## src/rtl/eth_mdio_master_pkg.sv

```systemverilog
// rtl/eth_mdio_master_pkg.sv - shared types, frame constants and frame builder for the MDIO master
package eth_mdio_master_pkg;

    typedef enum logic [1:0] {RST_HOLD, IDLE, SHIFT, DONE} mdio_state_e;

    localparam logic [1:0] MDIO_ST = 2'b01;
    localparam logic [1:0] OP_WR   = 2'b01;
    localparam logic [1:0] OP_RD   = 2'b10;
    localparam logic [1:0] TA_WR   = 2'b10;

    localparam int PREAMBLE_LEN = 32;
    localparam int TA_IDX       = 46;
    localparam int DATA_IDX     = 48;
    localparam int FRAME_LEN    = 64;
    localparam int BIT_W        = $clog2(FRAME_LEN);

    // Bit 0 of the frame sits in the MSB; read frames carry 1s where the line is released.
    function automatic logic [FRAME_LEN-1:0] mdio_frame(input logic        wr,
                                                        input logic [4:0]  phy,
                                                        input logic [4:0]  regad,
                                                        input logic [15:0] wdata);
        mdio_frame = {{PREAMBLE_LEN{1'b1}}, MDIO_ST, (wr ? OP_WR : OP_RD), phy, regad,
                      (wr ? TA_WR : 2'b11), (wr ? wdata : 16'hFFFF)};
    endfunction

endpackage

```

## src/rtl/eth_mdio_master_if.sv

```systemverilog
// rtl/eth_mdio_master_if.sv - request/response port bundle of the MDIO master
interface eth_mdio_master_if;
    logic        req_valid;
    logic        req_ready;
    logic        req_write;
    logic [4:0]  req_phy_addr;
    logic [4:0]  req_reg_addr;
    logic [15:0] req_wdata;
    logic        resp_valid;
    logic [15:0] resp_rdata;

    modport master (
        output req_valid, req_write, req_phy_addr, req_reg_addr, req_wdata,
        input  req_ready, resp_valid, resp_rdata
    );

    modport slave (
        input  req_valid, req_write, req_phy_addr, req_reg_addr, req_wdata,
        output req_ready, resp_valid, resp_rdata
    );
endinterface

```

## src/rtl/eth_mdio_master_clk_div.sv

```systemverilog
// rtl/eth_mdio_master_clk_div.sv - MDC generator with one-cycle pulses ahead of each MDC edge
module mdio_clk_div #(
    parameter int CLK_DIV = 20
) (
    input  logic clk_i,
    input  logic rst_i,
    input  logic run_i,
    input  logic clear_i,
    output logic mdc_o,
    output logic rise_tick_o,
    output logic fall_tick_o
);
    localparam int            CW   = $clog2(CLK_DIV);
    localparam logic [CW-1:0] LAST = CW'(CLK_DIV - 1);

    logic [CW-1:0] cnt_q, cnt_d;
    logic          mdc_q, mdc_d;
    logic          half_end;

    assign half_end = run_i && !clear_i && (cnt_q == LAST);

    // Ticks fire in the last cycle of a half-period, so the edge that moves MDC also acts on them.
    assign rise_tick_o = half_end && !mdc_q;
    assign fall_tick_o = half_end && mdc_q;
    assign mdc_o       = mdc_q;

    always_comb begin
        cnt_d = cnt_q;
        mdc_d = mdc_q;
        if (clear_i || !run_i) begin
            cnt_d = '0;
            mdc_d = 1'b0;
        end else if (half_end) begin
            cnt_d = '0;
            mdc_d = ~mdc_q;
        end else begin
            cnt_d = cnt_q + 1'b1;
        end
    end

    always_ff @(posedge clk_i) begin
        if (rst_i) begin
            cnt_q <= '0;
            mdc_q <= 1'b0;
        end else begin
            cnt_q <= cnt_d;
            mdc_q <= mdc_d;
        end
    end
endmodule

```

## src/rtl/eth_mdio_master.sv

```systemverilog
// rtl/eth_mdio_master.sv - PHY reset sequencer and clause-22 MDIO read/write frame engine
module eth_mdio_master
    import eth_mdio_master_pkg::*;
#(
    parameter int CLK_DIV        = 20,
    parameter int PHY_RST_CYCLES = 1_000_000
) (
    input  logic               sys_clk,
    input  logic               rst,
    eth_mdio_master_if.slave   req_if,
    output logic               busy,
    output logic               eth_mdio_mdc,
    output logic               mdio_o,
    input  logic               mdio_i,
    output logic               mdio_t,
    output logic               eth_rst_n
);
    localparam int               RW       = (PHY_RST_CYCLES > 1) ? $clog2(PHY_RST_CYCLES) : 1;
    localparam logic [RW-1:0]    RST_LAST = RW'(PHY_RST_CYCLES - 1);
    localparam logic [BIT_W-1:0] LAST_BIT = BIT_W'(FRAME_LEN - 1);
    localparam logic [BIT_W-1:0] TA_PREV  = BIT_W'(TA_IDX - 1);
    localparam logic [BIT_W-1:0] DATA_BIT = BIT_W'(DATA_IDX);

    mdio_state_e          state_q;
    logic [RW-1:0]        rst_cnt_q;
    logic [BIT_W-1:0]     bit_q;
    logic [FRAME_LEN-1:0] frame_q;
    logic                 write_q;
    logic [15:0]          rd_sh_q;
    logic [15:0]          rdata_q;
    logic                 ready_q, resp_valid_q, busy_q;
    logic                 mdio_o_q, mdio_t_q, eth_rst_n_q;

    logic                 run, clear, mdc, rise_tick, fall_tick;
    logic [FRAME_LEN-1:0] req_frame;

    assign run       = (state_q == SHIFT);
    assign clear     = (state_q == IDLE) && req_if.req_valid;
    assign req_frame = mdio_frame(req_if.req_write, req_if.req_phy_addr,
                                  req_if.req_reg_addr, req_if.req_wdata);

    mdio_clk_div #(.CLK_DIV(CLK_DIV)) u_clk_div (
        .clk_i       (sys_clk),
        .rst_i       (rst),
        .run_i       (run),
        .clear_i     (clear),
        .mdc_o       (mdc),
        .rise_tick_o (rise_tick),
        .fall_tick_o (fall_tick)
    );

    always_ff @(posedge sys_clk) begin
        if (rst) begin
            state_q      <= RST_HOLD;
            rst_cnt_q    <= '0;
            bit_q        <= '0;
            frame_q      <= '0;
            write_q      <= 1'b0;
            rd_sh_q      <= '0;
            rdata_q      <= '0;
            ready_q      <= 1'b0;
            resp_valid_q <= 1'b0;
            busy_q       <= 1'b1;
            mdio_o_q     <= 1'b1;
            mdio_t_q     <= 1'b1;
            eth_rst_n_q  <= 1'b0;
        end else begin
            resp_valid_q <= 1'b0;
            case (state_q)
                RST_HOLD: begin
                    if (rst_cnt_q == RST_LAST) begin
                        eth_rst_n_q <= 1'b1;
                        ready_q     <= 1'b1;
                        busy_q      <= 1'b0;
                        state_q     <= IDLE;
                    end else begin
                        rst_cnt_q <= rst_cnt_q + 1'b1;
                    end
                end
                IDLE: begin
                    if (req_if.req_valid) begin
                        frame_q  <= req_frame;
                        write_q  <= req_if.req_write;
                        bit_q    <= '0;
                        ready_q  <= 1'b0;
                        busy_q   <= 1'b1;
                        mdio_o_q <= req_frame[FRAME_LEN-1];
                        mdio_t_q <= 1'b0;
                        state_q  <= SHIFT;
                    end
                end
                SHIFT: begin
                    if (rise_tick && !write_q && (bit_q >= DATA_BIT)) begin
                        rd_sh_q <= {rd_sh_q[14:0], mdio_i};
                    end
                    // Bit boundaries coincide with MDC falling; the next bit's value and direction load here.
                    if (fall_tick) begin
                        if (bit_q == LAST_BIT) begin
                            state_q      <= DONE;
                            resp_valid_q <= 1'b1;
                            rdata_q      <= write_q ? 16'h0000 : rd_sh_q;
                            mdio_o_q     <= 1'b1;
                            mdio_t_q     <= 1'b1;
                        end else begin
                            bit_q    <= bit_q + 1'b1;
                            frame_q  <= frame_q << 1;
                            mdio_o_q <= frame_q[FRAME_LEN-2];
                            mdio_t_q <= !write_q && (bit_q >= TA_PREV);
                        end
                    end
                end
                DONE: begin
                    ready_q <= 1'b1;
                    busy_q  <= 1'b0;
                    state_q <= IDLE;
                end
                default: state_q <= RST_HOLD;
            endcase
        end
    end

    assign req_if.req_ready  = ready_q;
    assign req_if.resp_valid = resp_valid_q;
    assign req_if.resp_rdata = rdata_q;
    assign busy              = busy_q;
    assign eth_mdio_mdc      = mdc;
    assign mdio_o            = mdio_o_q;
    assign mdio_t            = mdio_t_q;
    assign eth_rst_n         = eth_rst_n_q;
endmodule

```

## src/flat_wrapper.sv

```systemverilog
// flat-port wrapper written by rule: the top's interface ports become plain ports
module eth_mdio_master_flat import eth_mdio_master_pkg::*;
#(
    parameter int CLK_DIV        = 20,
    parameter int PHY_RST_CYCLES = 1_000_000
)
  (sys_clk, rst, busy, eth_mdio_mdc, mdio_o, mdio_i, mdio_t, eth_rst_n, req_if_req_valid, req_if_req_write, req_if_req_phy_addr, req_if_req_reg_addr, req_if_req_wdata, req_if_req_ready, req_if_resp_valid, req_if_resp_rdata);
  eth_mdio_master_if req_if_i ();
  input  logic sys_clk;
  input  logic rst;
  output logic busy;
  output logic eth_mdio_mdc;
  output logic mdio_o;
  input  logic mdio_i;
  output logic mdio_t;
  output logic eth_rst_n;
  input wire logic [$bits(req_if_i.req_valid)-1:0] req_if_req_valid;
  input wire logic [$bits(req_if_i.req_write)-1:0] req_if_req_write;
  input wire logic [$bits(req_if_i.req_phy_addr)-1:0] req_if_req_phy_addr;
  input wire logic [$bits(req_if_i.req_reg_addr)-1:0] req_if_req_reg_addr;
  input wire logic [$bits(req_if_i.req_wdata)-1:0] req_if_req_wdata;
  output wire logic [$bits(req_if_i.req_ready)-1:0] req_if_req_ready;
  output wire logic [$bits(req_if_i.resp_valid)-1:0] req_if_resp_valid;
  output wire logic [$bits(req_if_i.resp_rdata)-1:0] req_if_resp_rdata;
  assign req_if_i.req_valid = req_if_req_valid;
  assign req_if_i.req_write = req_if_req_write;
  assign req_if_i.req_phy_addr = req_if_req_phy_addr;
  assign req_if_i.req_reg_addr = req_if_req_reg_addr;
  assign req_if_i.req_wdata = req_if_req_wdata;
  assign req_if_req_ready = req_if_i.req_ready;
  assign req_if_resp_valid = req_if_i.resp_valid;
  assign req_if_resp_rdata = req_if_i.resp_rdata;
  eth_mdio_master #(.CLK_DIV(CLK_DIV), .PHY_RST_CYCLES(PHY_RST_CYCLES)) u_core (.sys_clk(sys_clk), .rst(rst), .req_if(req_if_i), .busy(busy), .eth_mdio_mdc(eth_mdio_mdc), .mdio_o(mdio_o), .mdio_i(mdio_i), .mdio_t(mdio_t), .eth_rst_n(eth_rst_n));
endmodule
```

## config.mk

```make
export PLATFORM = asap7
export DESIGN_NAME = eth_mdio_master_flat
export DESIGN_NICKNAME = d
export VERILOG_FILES = /design/src/rtl/eth_mdio_master_pkg.sv /design/src/rtl/eth_mdio_master_if.sv /design/src/rtl/eth_mdio_master_clk_div.sv /design/src/rtl/eth_mdio_master.sv /design/src/flat_wrapper.sv
export SDC_FILE = /design/constraint.sdc
export NUM_CORES = 1
export LEC_CHECK = 0
export BUFFER_PORTS_ARGS = -buffer_cell BUFx4_ASAP7_75t_R
export CAP_MARGIN = 20
export CORE_UTILIZATION = 40
export CORNER = TC
export DETAILED_ROUTE_END_ITERATION = 16
export PLACE_DENSITY = 0.63
export SYNTH_ARGS = -nofsm -noshare
export SYNTH_HDL_FRONTEND = slang
export SYNTH_HIERARCHICAL = 1
export SYNTH_MINIMUM_KEEP_SIZE = 0
export SYNTH_SLANG_ARGS = --single-unit
```

## constraint.sdc

```tcl
# times in ps, capacitances in fF
create_clock -name sys_clk -period 460 [get_ports sys_clk]
set_clock_uncertainty 5 [all_clocks]
set_input_delay 46 -clock sys_clk [delete_from_list [all_inputs] [get_ports sys_clk]]
set_output_delay 46 -clock sys_clk [all_outputs]
set_load 1 [all_outputs]
```

# [Yosys cells after proc, flatten, opt, wreduce, memory -nomap -nowiden]
# Cells that the tools add are included.
[totals] register_bits=136 output_inout_bits=23 wordCells=93 input_bits=31
[classes] mux=30 bitwise_logic=4 n_eq_ne=11 reduce_logical=28 n_addsub=3 n_lt_le_gt_ge=2
[op_table] operator="63-bit two-way mux" count=3
[op_table] operator="63-bit one-hot mux with 2 select lines" count=1
[op_table] operator="16-bit two-way mux" count=2
[op_table] operator="20-bit by 1-bit adder with 20-bit output (second input constant)" count=1
[op_table] operator="20-bit equality test (second input constant)" count=1
[op_table] operator="6-bit two-way mux" count=3
[op_table] operator="6-bit >= comparator (second input constant)" count=2
[op_table] operator="6-bit one-hot mux with 2 select lines" count=1
[op_table] operator="1-bit two-way mux" count=10
[op_table] operator="2-bit two-way mux" count=5
[op_table] operator="3-bit AND reduction" count=3
[op_table] operator="1-bit logical AND" count=8
[op_table] operator="2-bit one-hot mux with 4 select lines" count=1
[op_table] operator="2-bit AND reduction" count=4
[op_table] operator="4-bit AND reduction" count=2
[op_table] operator="6-bit by 1-bit adder with 6-bit output (second input constant)" count=1
[op_table] operator="6-bit equality test (second input constant)" count=1
[op_table] operator="2-bit by 1-bit inequality test with 1-bit output (second input constant)" count=3
[op_table] operator="1-bit one-hot mux with 3 select lines" count=2
[op_table] operator="3-bit OR reduction" count=2
[op_table] operator="5-bit by 1-bit adder with 5-bit output (second input constant)" count=1
[op_table] operator="5-bit equality test (second input constant)" count=1
[op_table] operator="2-bit equality test (second input constant)" count=2
[op_table] operator="1-bit zero test" count=4
[op_table] operator="other kinds (9)" count=14

# [Longest topological paths before layout]
# Gate-level depths: netlist of run 1.
[depth] ltp_word=9 mapped_depth=13 mapped_depth_nobuf=8

# [Hierarchy]
# The synthesis of run 1 kept the hierarchy.
[by_module_without_submodules] mod="eth_mdio_master" seq_area_each_um2=37.908 cells_per_inst=641 instances=1 area_each_um2=86.911
[by_module_without_submodules] mod="mdio_clk_div" seq_area_each_um2=1.750 cells_per_inst=35 instances=1 area_each_um2=4.359

# [Worst setup path before layout of run 1]
# No wires, ideal clock.
[synth_timing] path_type="register to register" start="register u_core.state_q[1]" end="register u_core.frame_q[3]" synth_period_minus_slack_ps=424.5 stages_incl_launch_ff=12 setup_ps=20.2 setup_slack_ps=35.5 arrival_ps=399.4 n_path_buf=3 path_cell_list="DFFHQNx1 > INVx1 > NAND2x1 > INVx2 > BUFx2 > AND4x2 > OR3x1 > OA211x2 > BUFx6f > BUFx3 > NAND2x1 > OA211x2"
[synth_lines] item="from (decl)" line="eth_mdio_master.sv:24" source="mdio_state_e state_q;"
[synth_lines] item="from (signal assigned)" line="eth_mdio_master.sv:54" source="state_q <= RST_HOLD;"
[synth_lines] item="from (signal assigned)" line="eth_mdio_master.sv:75" source="state_q <= IDLE;"
[synth_lines] item="from (signal assigned)" line="eth_mdio_master.sv:89" source="state_q <= SHIFT;"
[synth_lines] item="2-bit equality test" line="eth_mdio_master.sv:37" source="assign run = (state_q == SHIFT);"
[synth_lines] item="named net u_core.run" line="eth_mdio_master.sv:34" source="logic run, clear, mdc, rise_tick, fall_tick;"
[synth_lines] item="1-bit logical AND (2 in series)" line="eth_mdio_master_clk_div.sv:20" source="assign half_end = run_i && !clear_i && (cnt_q == LAST);"
[synth_lines] item="1-bit logical AND" line="eth_mdio_master_clk_div.sv:24" source="assign fall_tick_o = half_end && mdc_q;"
[synth_lines] item="named net u_core.fall_tick" line="eth_mdio_master.sv:34"
[synth_lines] item="2-bit by 1-bit inequality test with 1-bit output (no source line)"
[synth_lines] item="4-bit AND reduction (no source line)"
[synth_lines] item="to (signal assigned)" line="eth_mdio_master.sv:82" source="frame_q <= req_frame;"
[synth_lines] item="to (signal assigned)" line="eth_mdio_master.sv:106" source="frame_q <= frame_q << 1;"
[synth_lines] item="to (decl)" line="eth_mdio_master.sv:27" source="logic [FRAME_LEN-1:0] frame_q;"
# The timed path passes the listed nets, and every way through them passes these cells.
# A chain may end at the register's enable or synchronous reset.

# [Worst setup path after layout of run 1]
[layout_timing] start="register u_core.state_q[1]" end="register u_core.frame_q[20]"
[layout_via] elab_chain_cells=8
[layout_rtl] item="2-bit by 1-bit equality test with 1-bit output" line="eth_mdio_master.sv:38" source="assign clear = (state_q == IDLE) && req_if.req_valid;"
[layout_rtl] item="1-bit logical AND" line="eth_mdio_master.sv:38"
[layout_rtl] item="1-bit zero test" line="eth_mdio_master_clk_div.sv:20"
[layout_rtl] item="1-bit logical AND * (2 in series)" line="eth_mdio_master_clk_div.sv:20"
[layout_rtl] item="1-bit logical AND *" line="eth_mdio_master_clk_div.sv:24"
[layout_rtl] item="named net u_core.fall_tick" line="eth_mdio_master.sv:34"
[layout_rtl] item="2-bit by 1-bit inequality test with 1-bit output (no source line) *"
[layout_rtl] item="4-bit AND reduction (no source line) *"
# Mark *: on every way through the listed nets, which the timed path passes. The rest lies on a longest branch.

==> out/results.tsv, run 1 <==
stage	metric	value	unit
cells_and_area	final_net_count	739	
global_routing	grt_pass1_wl	2.571	mm
critical_path	crit_path_start	u_core/state_q[1]$_SDFFE_PP0P_	
yosys	synth_comb_area_leader	compound AO/OA/AOI/OAI gates	
hold_path	hp-class	in2reg	
critical_path	slowest_delay	75	ps
yosys	synth_cell_types	32	
yosys	synth_seq_area_share	0.4345	
drt	wl_m3	763	um
floorplanning	fp-row-count	55	
floorplanning	fp.dieH	17.11	um
critical_path	critPathKind	reg2reg	
cells_and_area	fin_util	0.4632	
floorplanning	ios	54	
critical_path	crit_chain	INVx1 > NAND2x1 > INVx2 > AND4x2 > OR3x1 > OA211x2 > BUFx6f > OA211x2 > AOI211x1	
pwr	peakVddDrop	2.919	mV
hold_path	worstHoldStart	rst	
clock_tree	cts_tree	built	
clock_tree	clock_latency	84	ps
sta	rsz0062_at_grt	false	
sta	final.min_clock_period	424.9	ps
sta	setup-tns-final	0	ps
yosys	synth_seq_cells	136	
drt	vias	5825	
placement	port_buffers	53	
drt	highest_layer	M5	
job	max-cap-violations	0	
yosys	yosysTopAreaCellShare	0.4345	
sta	worst_slew_pin_slew	193.0	ps
drt	via_per_inst	7.010	
pwr	leakage	95.54	nW
sta	maxSlewViolCount	0	
drt	m4_length	71	um
drt	ant_nets	0	
drt	detail_route.wl_per_cell	1.826	um
clock_tree	clockBufferDepth	2	
cells_and_area	drive_gt1_frac	0.2871	
critical_path	crit_arrival	481	ps
drt	wl	1.517	mm
clock_tree	clock-sinks	136	
sta	finalHoldViolations	0	
placement	dp_hpwl	980.9	um
drt	wl_m2	643	um
critical_path	reg2reg_from	u_core/state_q[1]$_SDFFE_PP0P_	
cells_and_area	syn_to_final_growth	13.55	%
placement	place_congestion	0.5331	
critical_path	path_common_cell	OA211x2	
pwr	powerDensity	8915	nW/um^2
floorplanning	core_area	223.7	um^2
yosys	synthSimpleGateAreaFrac	0.2002	
yosys	synth_top_area_cell	DFFHQNx1	
yosys	synth_xor_area_frac	0.007029	
yosys	synth_area	91.27	um^2
yosys	synth_area_leaders	DFFHQNx1, AOI211x1, OA211x2	
drt	dr.pass1.iters	4	
yosys	syn_inst	676	
yosys	synth-adder-area-share	0	
global_routing	grt_max_degree	62	
clock_tree	cts_resized	0	
global_routing	grt_overflow_total	0	
sta	setup_viol	0	
critical_path	start_kind	flip-flop	
critical_path	crit_path_max_fanout	61	
cells_and_area	n_antenna_cell	0	
sta	max_freq	2.354	GHz
clock_tree	htreeDepth	4	
yosys	synth_compound_area_frac	0.2655	
clock_tree	clkTransAtPathRegs	16	ps
critical_path	crit_slowest_cell	DFFHQNx1	
floorplanning	fp.dieW	17.11	um
cells_and_area	multiInputGateArea	43.14	um^2
outcome	status	finished, final reports clean	
clock_tree	root_buffer	BUFx4	
yosys	synth_nets	707	
drt	drt-initial-drc-count	182	
floorplanning	die_area	292.6	um^2
sta	relSlewSlack	0.3967	
sta	fin_crit_sh	0.9236	
floorplanning	start_util	0.4080	
yosys	yosys_warnings	34	
global_routing	grt_use_total	0.06405	
yosys	syn_area_per_cell	0.1350	um^2
critical_path	worstSetupEndpointType	flip-flop	
cells_and_area	register_area	39.66	um^2
critical_path	worstPathRequired	516	ps
clock_tree	numCtsBuffers	17	
cells_and_area	fillerInstances	1046	
drt	drc	0	
global_routing	grt_pass1_vias	5626	
## synthesized netlist by cell type (all sizes together)
cell type,instances
AOI211,45
OR3,19
OAI22,16
NAND2,62
NOR2,21
OR2,7
AND3,49
AND5,5
OR4,11
AO32,1
OA31,1
AND4,6
OR5,8
INV,98
DFFHQN,136
OA21,15
AND2,8
AO21,32
AOI21,6
NAND3,1
AO221,1
XNOR2,1
XOR2,3
OA211,67
BUF,52
AO31,1
OAI21,4
## stage by stage
step                worst slack [ps]  hold slack [ps]  total power [mW]  cells  cell area (um^2)
floorplan                      35.46            46.05            0.5074    676             91.27
global placement               66.65            47.27            0.5173    798             96.83
detailed placement             58.89            47.27            0.5187    798             96.83
CTS                            46.25            2.265            0.9290    831             103.6
global route                   28.48            2.368            0.9451    831             103.6
finish                         35.14            4.764            0.9239    831             103.6
## cell families after synthesis
logic type	Yosys count
and+or+nand+nor	197
DFF	136
buffers and inverters	150
xor gates and xnor gates	4
AOI/OAI and AO/OA	189
## layout by cell type, fill, tap and decap left out, types with 11 or more instances in the layout
master    instances
OA21x2           15
OR3x1            19
BUFx4            54
NOR2x1           21
OAI22x1          16
AOI211x1         45
AO21x1           32
OR4x1            11
DFFHQNx1        136
OA211x2          67
NAND2x1          62
BUFx10           16
INVx1            95
AND3x1           49
## sequential cells by signal, summed over array words and instances (netlist names), 2 cells and up
| signal | flops |
|---|---|
| u_core/frame_q | 63 |
| u_core/rst_cnt_q | 20 |
| u_core/rd_sh_q | 16 |
| u_core/req_if.resp_rdata | 16 |
| u_core/bit_q | 6 |
| u_core/u_clk_div/cnt_q | 5 |
| u_core/state_q | 2 |
## report_power, final
part           switching, mW  total, mW  internal (mW)
clock                  0.160      0.417          0.257
combinational         0.0522     0.0932         0.0409
sequential            0.0161      0.414          0.398
## repair_timing
item	4_1_cts	5_1_grt
hold endpoints to repair	1	0
setup buffers	0	0
hold buffers	1	0
## routing by layer
metal,track usage,up-vias
M4,0.01909,37
M5,0.02016,0
M1,-,2417
M7,0,-
M3,0.1276,177
M6,0,0
M2,0.1457,3194
## path summary, 6_finish.rpt
check                                        endpoint  slack (ps)  depth (start not counted)
min reg2reg  u_core/req_if.resp_rdata[9]$_SDFFE_PP0P_          43                          1
max reg2reg           u_core/frame_q[20]$_SDFFE_PP0P_          35                          9
min                 u_core/rst_cnt_q[14]$_SDFFE_PP0P_           5                          3
max                   u_core/frame_q[20]$_SDFFE_PP0P_          35                          9
## cell type report
| cell class | instances | area share |
|---|---|---|
| multi-input cells | 390 | 0.4163 |
| flip-flops and latches | 136 | 0.3827 |
| repair buffers | 65 | 0.06331 |
| clock buffers | 22 | 0.05051 |
| inverters | 98 | 0.04178 |
| well taps | 110 | 0.03095 |
| clock inverters | 10 | 0.01449 |
## critical path, delay by kind of cell (launching register included)
| family | cells | cell delay [ps] |
|---|---|---|
| compound gates | 3 | 124 |
| flops | 1 | 75 |
| buf+inv | 3 | 86 |
| simple gates | 3 | 96 |
No activity file was read; power rests on OpenSTA's default activity.
==> run 2, diff against run 1 <==
- ABC_AREA: default -> 1
==> out/results.tsv, run 2 <==
stage	metric	value	unit	change
sta	setup-tns-final	0	ps	unchanged
global_routing	grt_pass1_vias	6159		+9.5%
pwr	p_int	0.6339	mW	-8.8%
critical_path	crit_slowest_cell	BUFx3		
pwr	peakVddDrop	2.693	mV	-7.7%
floorplanning	start_util	0.4068		-0.001127
yosys	synth_comb_area_leader	simple AND/OR/NAND/NOR gates		
placement	pre_cts_ws	61.10	ps	+2.209 ps
critical_path	crit_chain	NOR2x2 > BUFx3 > OAI21x1 > AOI21x1 > BUFx3 > AND3x1 > NOR2x1		
clock_tree	clockBufferDepth	2		unchanged
drt	drt-initial-drc-count	147		-19%
critical_path	critPathKind	reg2reg		
clock_tree	numCtsBuffers	17		unchanged
cells_and_area	final_cell_mix	DFFHQNx1, INVx1, NOR2x1		
job	max-cap-violations	0		unchanged
critical_path	start_kind	flip-flop		
drt	detail_route.wl_per_cell	1.642	um	-10%
pwr	netSwitchingPower	0.1608	mW	-30%
drt	m4_length	79	um	+11%
cells_and_area	top_register	u_core/frame_q		
yosys	synth_compound_area_frac	0.2437		-0.02181
global_routing	grt_overflow_total	0		unchanged
yosys	yosysTopAreaCellShare	0.3948		-0.03973
cells_and_area	syn_to_final_growth	12.41	%	
clock_tree	cts_tree	built		
placement	dpl_cell_area	106.7	um^2	+10%
floorplanning	fp.dieH	17.85	um	+4.3%
floorplanning	fp.dieW	17.85	um	+4.3%
sta	worst_slew_pin_slew	170.2	ps	-22.82 ps
sta	final.min_clock_period	393.1	ps	-31.73 ps
sta	max_freq	2.544	GHz	+8.1%
yosys	synth.most_common_cell	DFFHQNx1		
floorplanning	die_area	318.5	um^2	+8.9%
floorplanning	core_area	246.9	um^2	+10%
yosys	yosys_warnings	34		unchanged
drt	via_per_inst	6.531		-6.8%
floorplanning	ios	54		unchanged
pwr	powerDensity	7039	nW/um^2	-21%
pwr	seqPwrFrac	0.444		-0.004
pwr	leakage	107.9	nW	+13%
drt	ant_nets	0		unchanged
drt	wl	1.606	mm	+5.9%
global_routing	grt_pass1_wl	2.755	mm	+7.2%
yosys	synthSimpleGateAreaFrac	0.2601		+0.05993
placement	placed_cells	946		+19%
yosys	synth_cell_types	26		-19%
floorplanning	fp-row-count	58		+5.5%
yosys	syn_area_per_cell	0.1233	um^2	-8.7%
critical_path	crit_path_max_fanout	59		-3.3%
yosys	synth_seq_cells	136		unchanged
yosys	synth_ff_type	DFFHQNx1		
sta	maxSlewViolCount	0		unchanged
sta	fin_crit_sh	0.8546		-0.06897
drt	highest_layer	M5		
yosys	synth_area	100.5	um^2	+10%
clock_tree	htreeDepth	4		unchanged
hold_path	hp-class	in2reg		
cells_and_area	fin_area	112.9	um^2	+9.0%
sta	setup_ws	66.87	ps	+31.73 ps
cells_and_area	reg.largest.list	u_core/frame_q: 63 flops, u_core/rst_cnt_q: 20 flops		
clock_tree	clock_latency	83	ps	about the same
placement	port_buffers	53		unchanged
pwr	p_clk_frac	0.520		+0.069
placement	dp_hpwl	1.065	mm	+8.6%
yosys	synth_seq_area_share	0.3948		-0.03973
sta	hold_slack	4.297	ps	-0.4668 ps
drt	dr.pass1.iters	2		-2
outcome	status	finished, final reports clean		
yosys	synth_nets	846		+20%
yosys	synth_area_leaders	DFFHQNx1, NOR2x1, AOI21x1		
sta	rsz0062_at_grt	false		
clock_tree	clock-sinks	136		unchanged
critical_path	slowest_delay	73	ps	-2 ps
cells_and_area	final_common_cell	DFFHQNx1		
global_routing	grt_max_degree	60		-3.2%
sta	relSlewSlack	0.4681		+0.07130
sta	setup_viol	0		unchanged
drt	wl_m3	751	um	-1.6%
cells_and_area	final_net_count	881		+19%
yosys	synth-adder-area-share	0		unchanged
yosys	synth_top_area_cell	DFFHQNx1		
yosys	postSynth.asyncResetShare	0		unchanged
drt	drc	0		unchanged
cells_and_area	drive_gt1_frac	0.2169		-0.07016
cells_and_area	n_antenna_cell	0		unchanged
critical_path	path_common_cell	BUFx3		
critical_path	crit_arrival	464	ps	-17 ps
global_routing	grt_use_total	0.06408		about the same
drt	wl_m2	734	um	+14%
clock_tree	clkTransAtPathRegs	15	ps	about the same
cells_and_area	instances_no_fill	978		+18%
sta	finalHoldViolations	0		unchanged
critical_path	worstPathRequired	531	ps	+15 ps
pwr	pwr-share-comb	0.037		-0.064
cells_and_area	largest_reg_flops	63		unchanged
critical_path	worstSetupEndpointType	flip-flop		
drt	vias	6387		+9.6%
pwr	netSwitchingFraction	0.2024		-0.04517
yosys	synth_commonest_cells	DFFHQNx1, INVx1, NOR2x1		
placement	place_congestion	0.5233		-1.8%
yosys	synth_xor_area_frac	0.01437		+0.007340
yosys	syn_inst	815		+21%
clock_tree	root_buffer	BUFx4		
## run 2: power by group through the flow
stage               sequential [mW]  combinational, mW  clock [mW]
floorplan                     0.364             0.0206           0
global placement              0.364             0.0294           0
detailed placement            0.364             0.0293           0
CTS                           0.353             0.0295       0.418
global route                  0.352             0.0309       0.430
finish                        0.353             0.0292       0.413
## run 2: path summary, 6_finish.rpt
kind | from | end | slack [ps] | depth (start not counted)
setup reg to reg | u_core/state_q[1]$_SDFFE_PP0P_ | u_core/frame_q[45]$_SDFFE_PP0P_ | 67 | 7
hold reg to reg | u_core/frame_q[24]$_SDFFE_PP0P_ | u_core/frame_q[24]$_SDFFE_PP0P_ | 48 | 1
setup / recovery | u_core/state_q[1]$_SDFFE_PP0P_ | u_core/frame_q[45]$_SDFFE_PP0P_ | 67 | 7
hold / removal | mdio_i | u_core/rd_sh_q[0]$_SDFFE_PP0P_ | 4 | 3
## run 2: what timing repair did
action                                  CTS  global route
hold endpoints to repair                  1             0
setup buffers                             0             0
hold buffers                              1             0
endpoints found under the setup margin    0             0
gates resized for setup                   0             0
## run 2: cells by family after synthesis
| kind of cell | Yosys count |
|---|---|
| AOI/OAI and AO/OA | 229 |
| xor gates and xnor gates | 9 |
| buffers and inverters | 159 |
| DFF | 136 |
| and+or+nand+nor | 282 |
## run 2: cell type report
type	count	area, um^2
Fill cell	1273	134.0
Multi-Input combinational cell	520	52.05
Sequential cell	136	39.66
Timing Repair Buffer	68	6.882
Clock buffer	25	5.715
Inverter	107	4.753
Tap cell	116	3.383
Clock inverter	6	0.4811
## run 2: critical path: cells and delay by family, from the launching register on
family                 cells  cell delay, ps
AO/OA/AOI/OAI              2              77
buffers and inverters      2             140
flip-flops                 1              69
AND/OR/NAND/NOR            3              78
## run 2: routing by layer
layer	vias to the layer above	global-route usage
M6	0	0
M1	2704	-
M2	3445	0.1544
M3	191	0.1224
M5	0	0.01913
M7	-	0
M4	47	0.01850
## run 2: metrics by stage
stage                     power [mW]    util
after detailed placement      0.3931  0.4319
after global placement        0.3931  0.4319
final                         0.7948  0.4573
after global routing          0.8125  0.4573
after floorplan               0.3842       -
after CTS                     0.8004  0.4573
==> run 3, diff against run 2 <==
- REMOVE_ABC_BUFFERS: default -> 1
==> out/results.tsv, run 3 (synthesized netlist as in run 2, its figures left out) <==
stage	metric	value	unit	change
hold_path	hp-class	in2reg		
pwr	p_total	0.7681	mW	-3.4%
sta	setup_viol	0		unchanged
clock_tree	clock_latency	83	ps	about the same
floorplanning	fp.dieW	17.85	um	unchanged
global_routing	grt_use_total	0.06169		-0.002386
cells_and_area	multiInputGateArea	52.05	um^2	unchanged
pwr	p_clk_frac	0.503		-0.017
floorplanning	fp.dieH	17.85	um	unchanged
floorplanning	fp-row-count	58		unchanged
pwr	leakage	107.3	nW	-0.58%
floorplanning	start_util	0.4068		unchanged
clock_tree	root_buffer	BUFx4		
placement	place_congestion	0.5345		+2.1%
drt	via_per_inst	6.418		-1.7%
critical_path	worstSetupEndpointType	flip-flop		
cells_and_area	fillerInstances	1267		-0.47%
cells_and_area	largest_reg_flops	63		unchanged
clock_tree	clock-sinks	136		unchanged
global_routing	grt_overflow_total	0		unchanged
clock_tree	htreeDepth	4		unchanged
pwr	netSwitchingPower	0.1522	mW	-5.4%
global_routing	grt_max_degree	49		-18%
clock_tree	cts_resized	0		unchanged
cells_and_area	fin_util	0.4557		-0.001594
floorplanning	die_area	318.5	um^2	unchanged
pwr	powerDensity	6826	nW/um^2	-3.0%
critical_path	critPathKind	reg2reg		
clock_tree	clkTransAtPathRegs	14	ps	about the same
clock_tree	numCtsBuffers	17		unchanged
pwr	pwr-share-comb	0.038		about the same
critical_path	start_kind	flip-flop		
drt	vias	6277		-1.7%
global_routing	grt_pass1_wl	2.665	mm	-3.3%
cells_and_area	reg.largest.list	u_core/frame_q: 63 flops, u_core/rst_cnt_q: 20 flops		
floorplanning	core_area	246.9	um^2	unchanged
drt	ant_nets	0		unchanged
sta	max_freq	2.583	GHz	+1.6%
placement	dp_hpwl	1.040	mm	-2.3%
job	max-cap-violations	0		unchanged
sta	worst_slew_pin_slew	164.1	ps	-6.114 ps
drt	drc	0		unchanged
sta	maxSlewViolCount	0		unchanged
placement	dpl_cell_area	106.6	um^2	about the same
placement	port_buffers	53		unchanged
drt	dr.pass1.iters	4		+2
drt	detail_route.wl_per_cell	1.593	um	-3.0%
cells_and_area	fin_area	112.5	um^2	-0.35%
sta	final.min_clock_period	387.1	ps	-6.016 ps
sta	relSlewSlack	0.4872		+0.01911
sta	finalHoldViolations	0		unchanged
cells_and_area	register_area	39.66	um^2	unchanged
pwr	peakVddDrop	2.848	mV	+5.7%
cells_and_area	final_cell_mix	DFFHQNx1, INVx1, NOR2x1		
sta	setup-tns-final	0	ps	unchanged
critical_path	crit_arrival	458	ps	-6 ps
sta	fin_crit_sh	0.8416		-0.01308
clock_tree	cts_tree	built		
global_routing	grt_pass1_vias	6043		-1.9%
sta	rsz0062_at_grt	false		
cells_and_area	final_net_count	881		unchanged
pwr	seqPwrFrac	0.460		+0.016
sta	hold_slack	4.187	ps	-0.1101 ps
pwr	p_int	0.6158	mW	-2.9%
cells_and_area	drive_gt1_frac	0.2169		unchanged
drt	wl	1.558	mm	-3.0%
pwr	netSwitchingFraction	0.1982		-0.004169
cells_and_area	top_register	u_core/frame_q		
floorplanning	ios	54		unchanged
clock_tree	postCtsSetupRepairBufs	0		unchanged
critical_path	worstPathRequired	530	ps	about the same
drt	drt-initial-drc-count	107		-27%
outcome	status	finished, final reports clean		
clock_tree	clockBufferDepth	2		unchanged
cells_and_area	syn_to_final_growth	12.02	%	
cells_and_area	n_antenna_cell	0		unchanged
critical_path	crit_path_max_fanout	45		-24%
cells_and_area	final_common_cell	DFFHQNx1		
[run 3: cell types whose count changed in the layout (fill, tap and decap cells not counted), sizes merged]
cell,previous run,this run
BUF,93,97
INV,113,109
[run 3: routing by layer]
metal	routed length, um	GRT usage	up-vias	part of all wire
M1	-	-	2704	-
M2	716	0.1495	3351	0.46
M3	724	0.1158	182	0.46
M5	35	0.01875	0	0.022
M7	0	0	-	0
M6	0	0	0	0
M4	81	0.01936	40	0.052
[run 3: per-stage QoR]
stage / setup WS, ps / std cells
after floorplan: -286.9 / 763
after global placement: 82.31 / 945
after detailed placement: 75.46 / 945
after CTS: 77.86 / 978
after global routing: 64.52 / 978
final: 72.88 / 978
[run 3: repair_timing]
item,4_1_cts,5_1_grt
endpoints found under the setup margin,0,0
endpoints found under the hold margin,17,0
hold buffers,2,0
[run 3: final cells by class]
class                      instances  area share
clock buffer                      29     0.04962
clock inverter                     2    0.001555
inverter                         107     0.04224
multi-input combinational        520      0.4626
sequential                       136      0.3524
tap                              116     0.03006
timing repair buffer              68     0.06154
[run 3: final timing paths]
kind,start,to,slack (ps),depth (start not counted)
worst max register to register,u_core/state_q[1]$_SDFFE_PP0P_,u_core/frame_q[33]$_SDFFE_PP0P_,73,9
worst min register to register,u_core/frame_q[15]$_SDFFE_PP0P_,u_core/frame_q[15]$_SDFFE_PP0P_,48,1
worst max-delay path,u_core/state_q[1]$_SDFFE_PP0P_,u_core/frame_q[33]$_SDFFE_PP0P_,73,9
worst min-delay path,mdio_i,u_core/rd_sh_q[0]$_SDFFE_PP0P_,4,3
[run 3: critical path, stage by stage (launching register included)]
cell and delay, ps:
DFFHQNx1 69, NOR2x2 44, INVx1 24, NOR2x1 22
AND3x1 35, OAI21x1 16, AOI21x1 22, BUFx3 58
AND3x1 46, NOR2x1 13
[run 3: power by group through the flow]
stage          Clock, mW  Sequential, mW  Combinational (mW)
3_5_place_dp           0           0.364              0.0288
4_1_cts            0.391           0.353              0.0292
6_report           0.386           0.353              0.0289
3_3_place_gp           0           0.364              0.0289
5_1_grt            0.401           0.352              0.0304
2_1_floorplan          0           0.364              0.0187
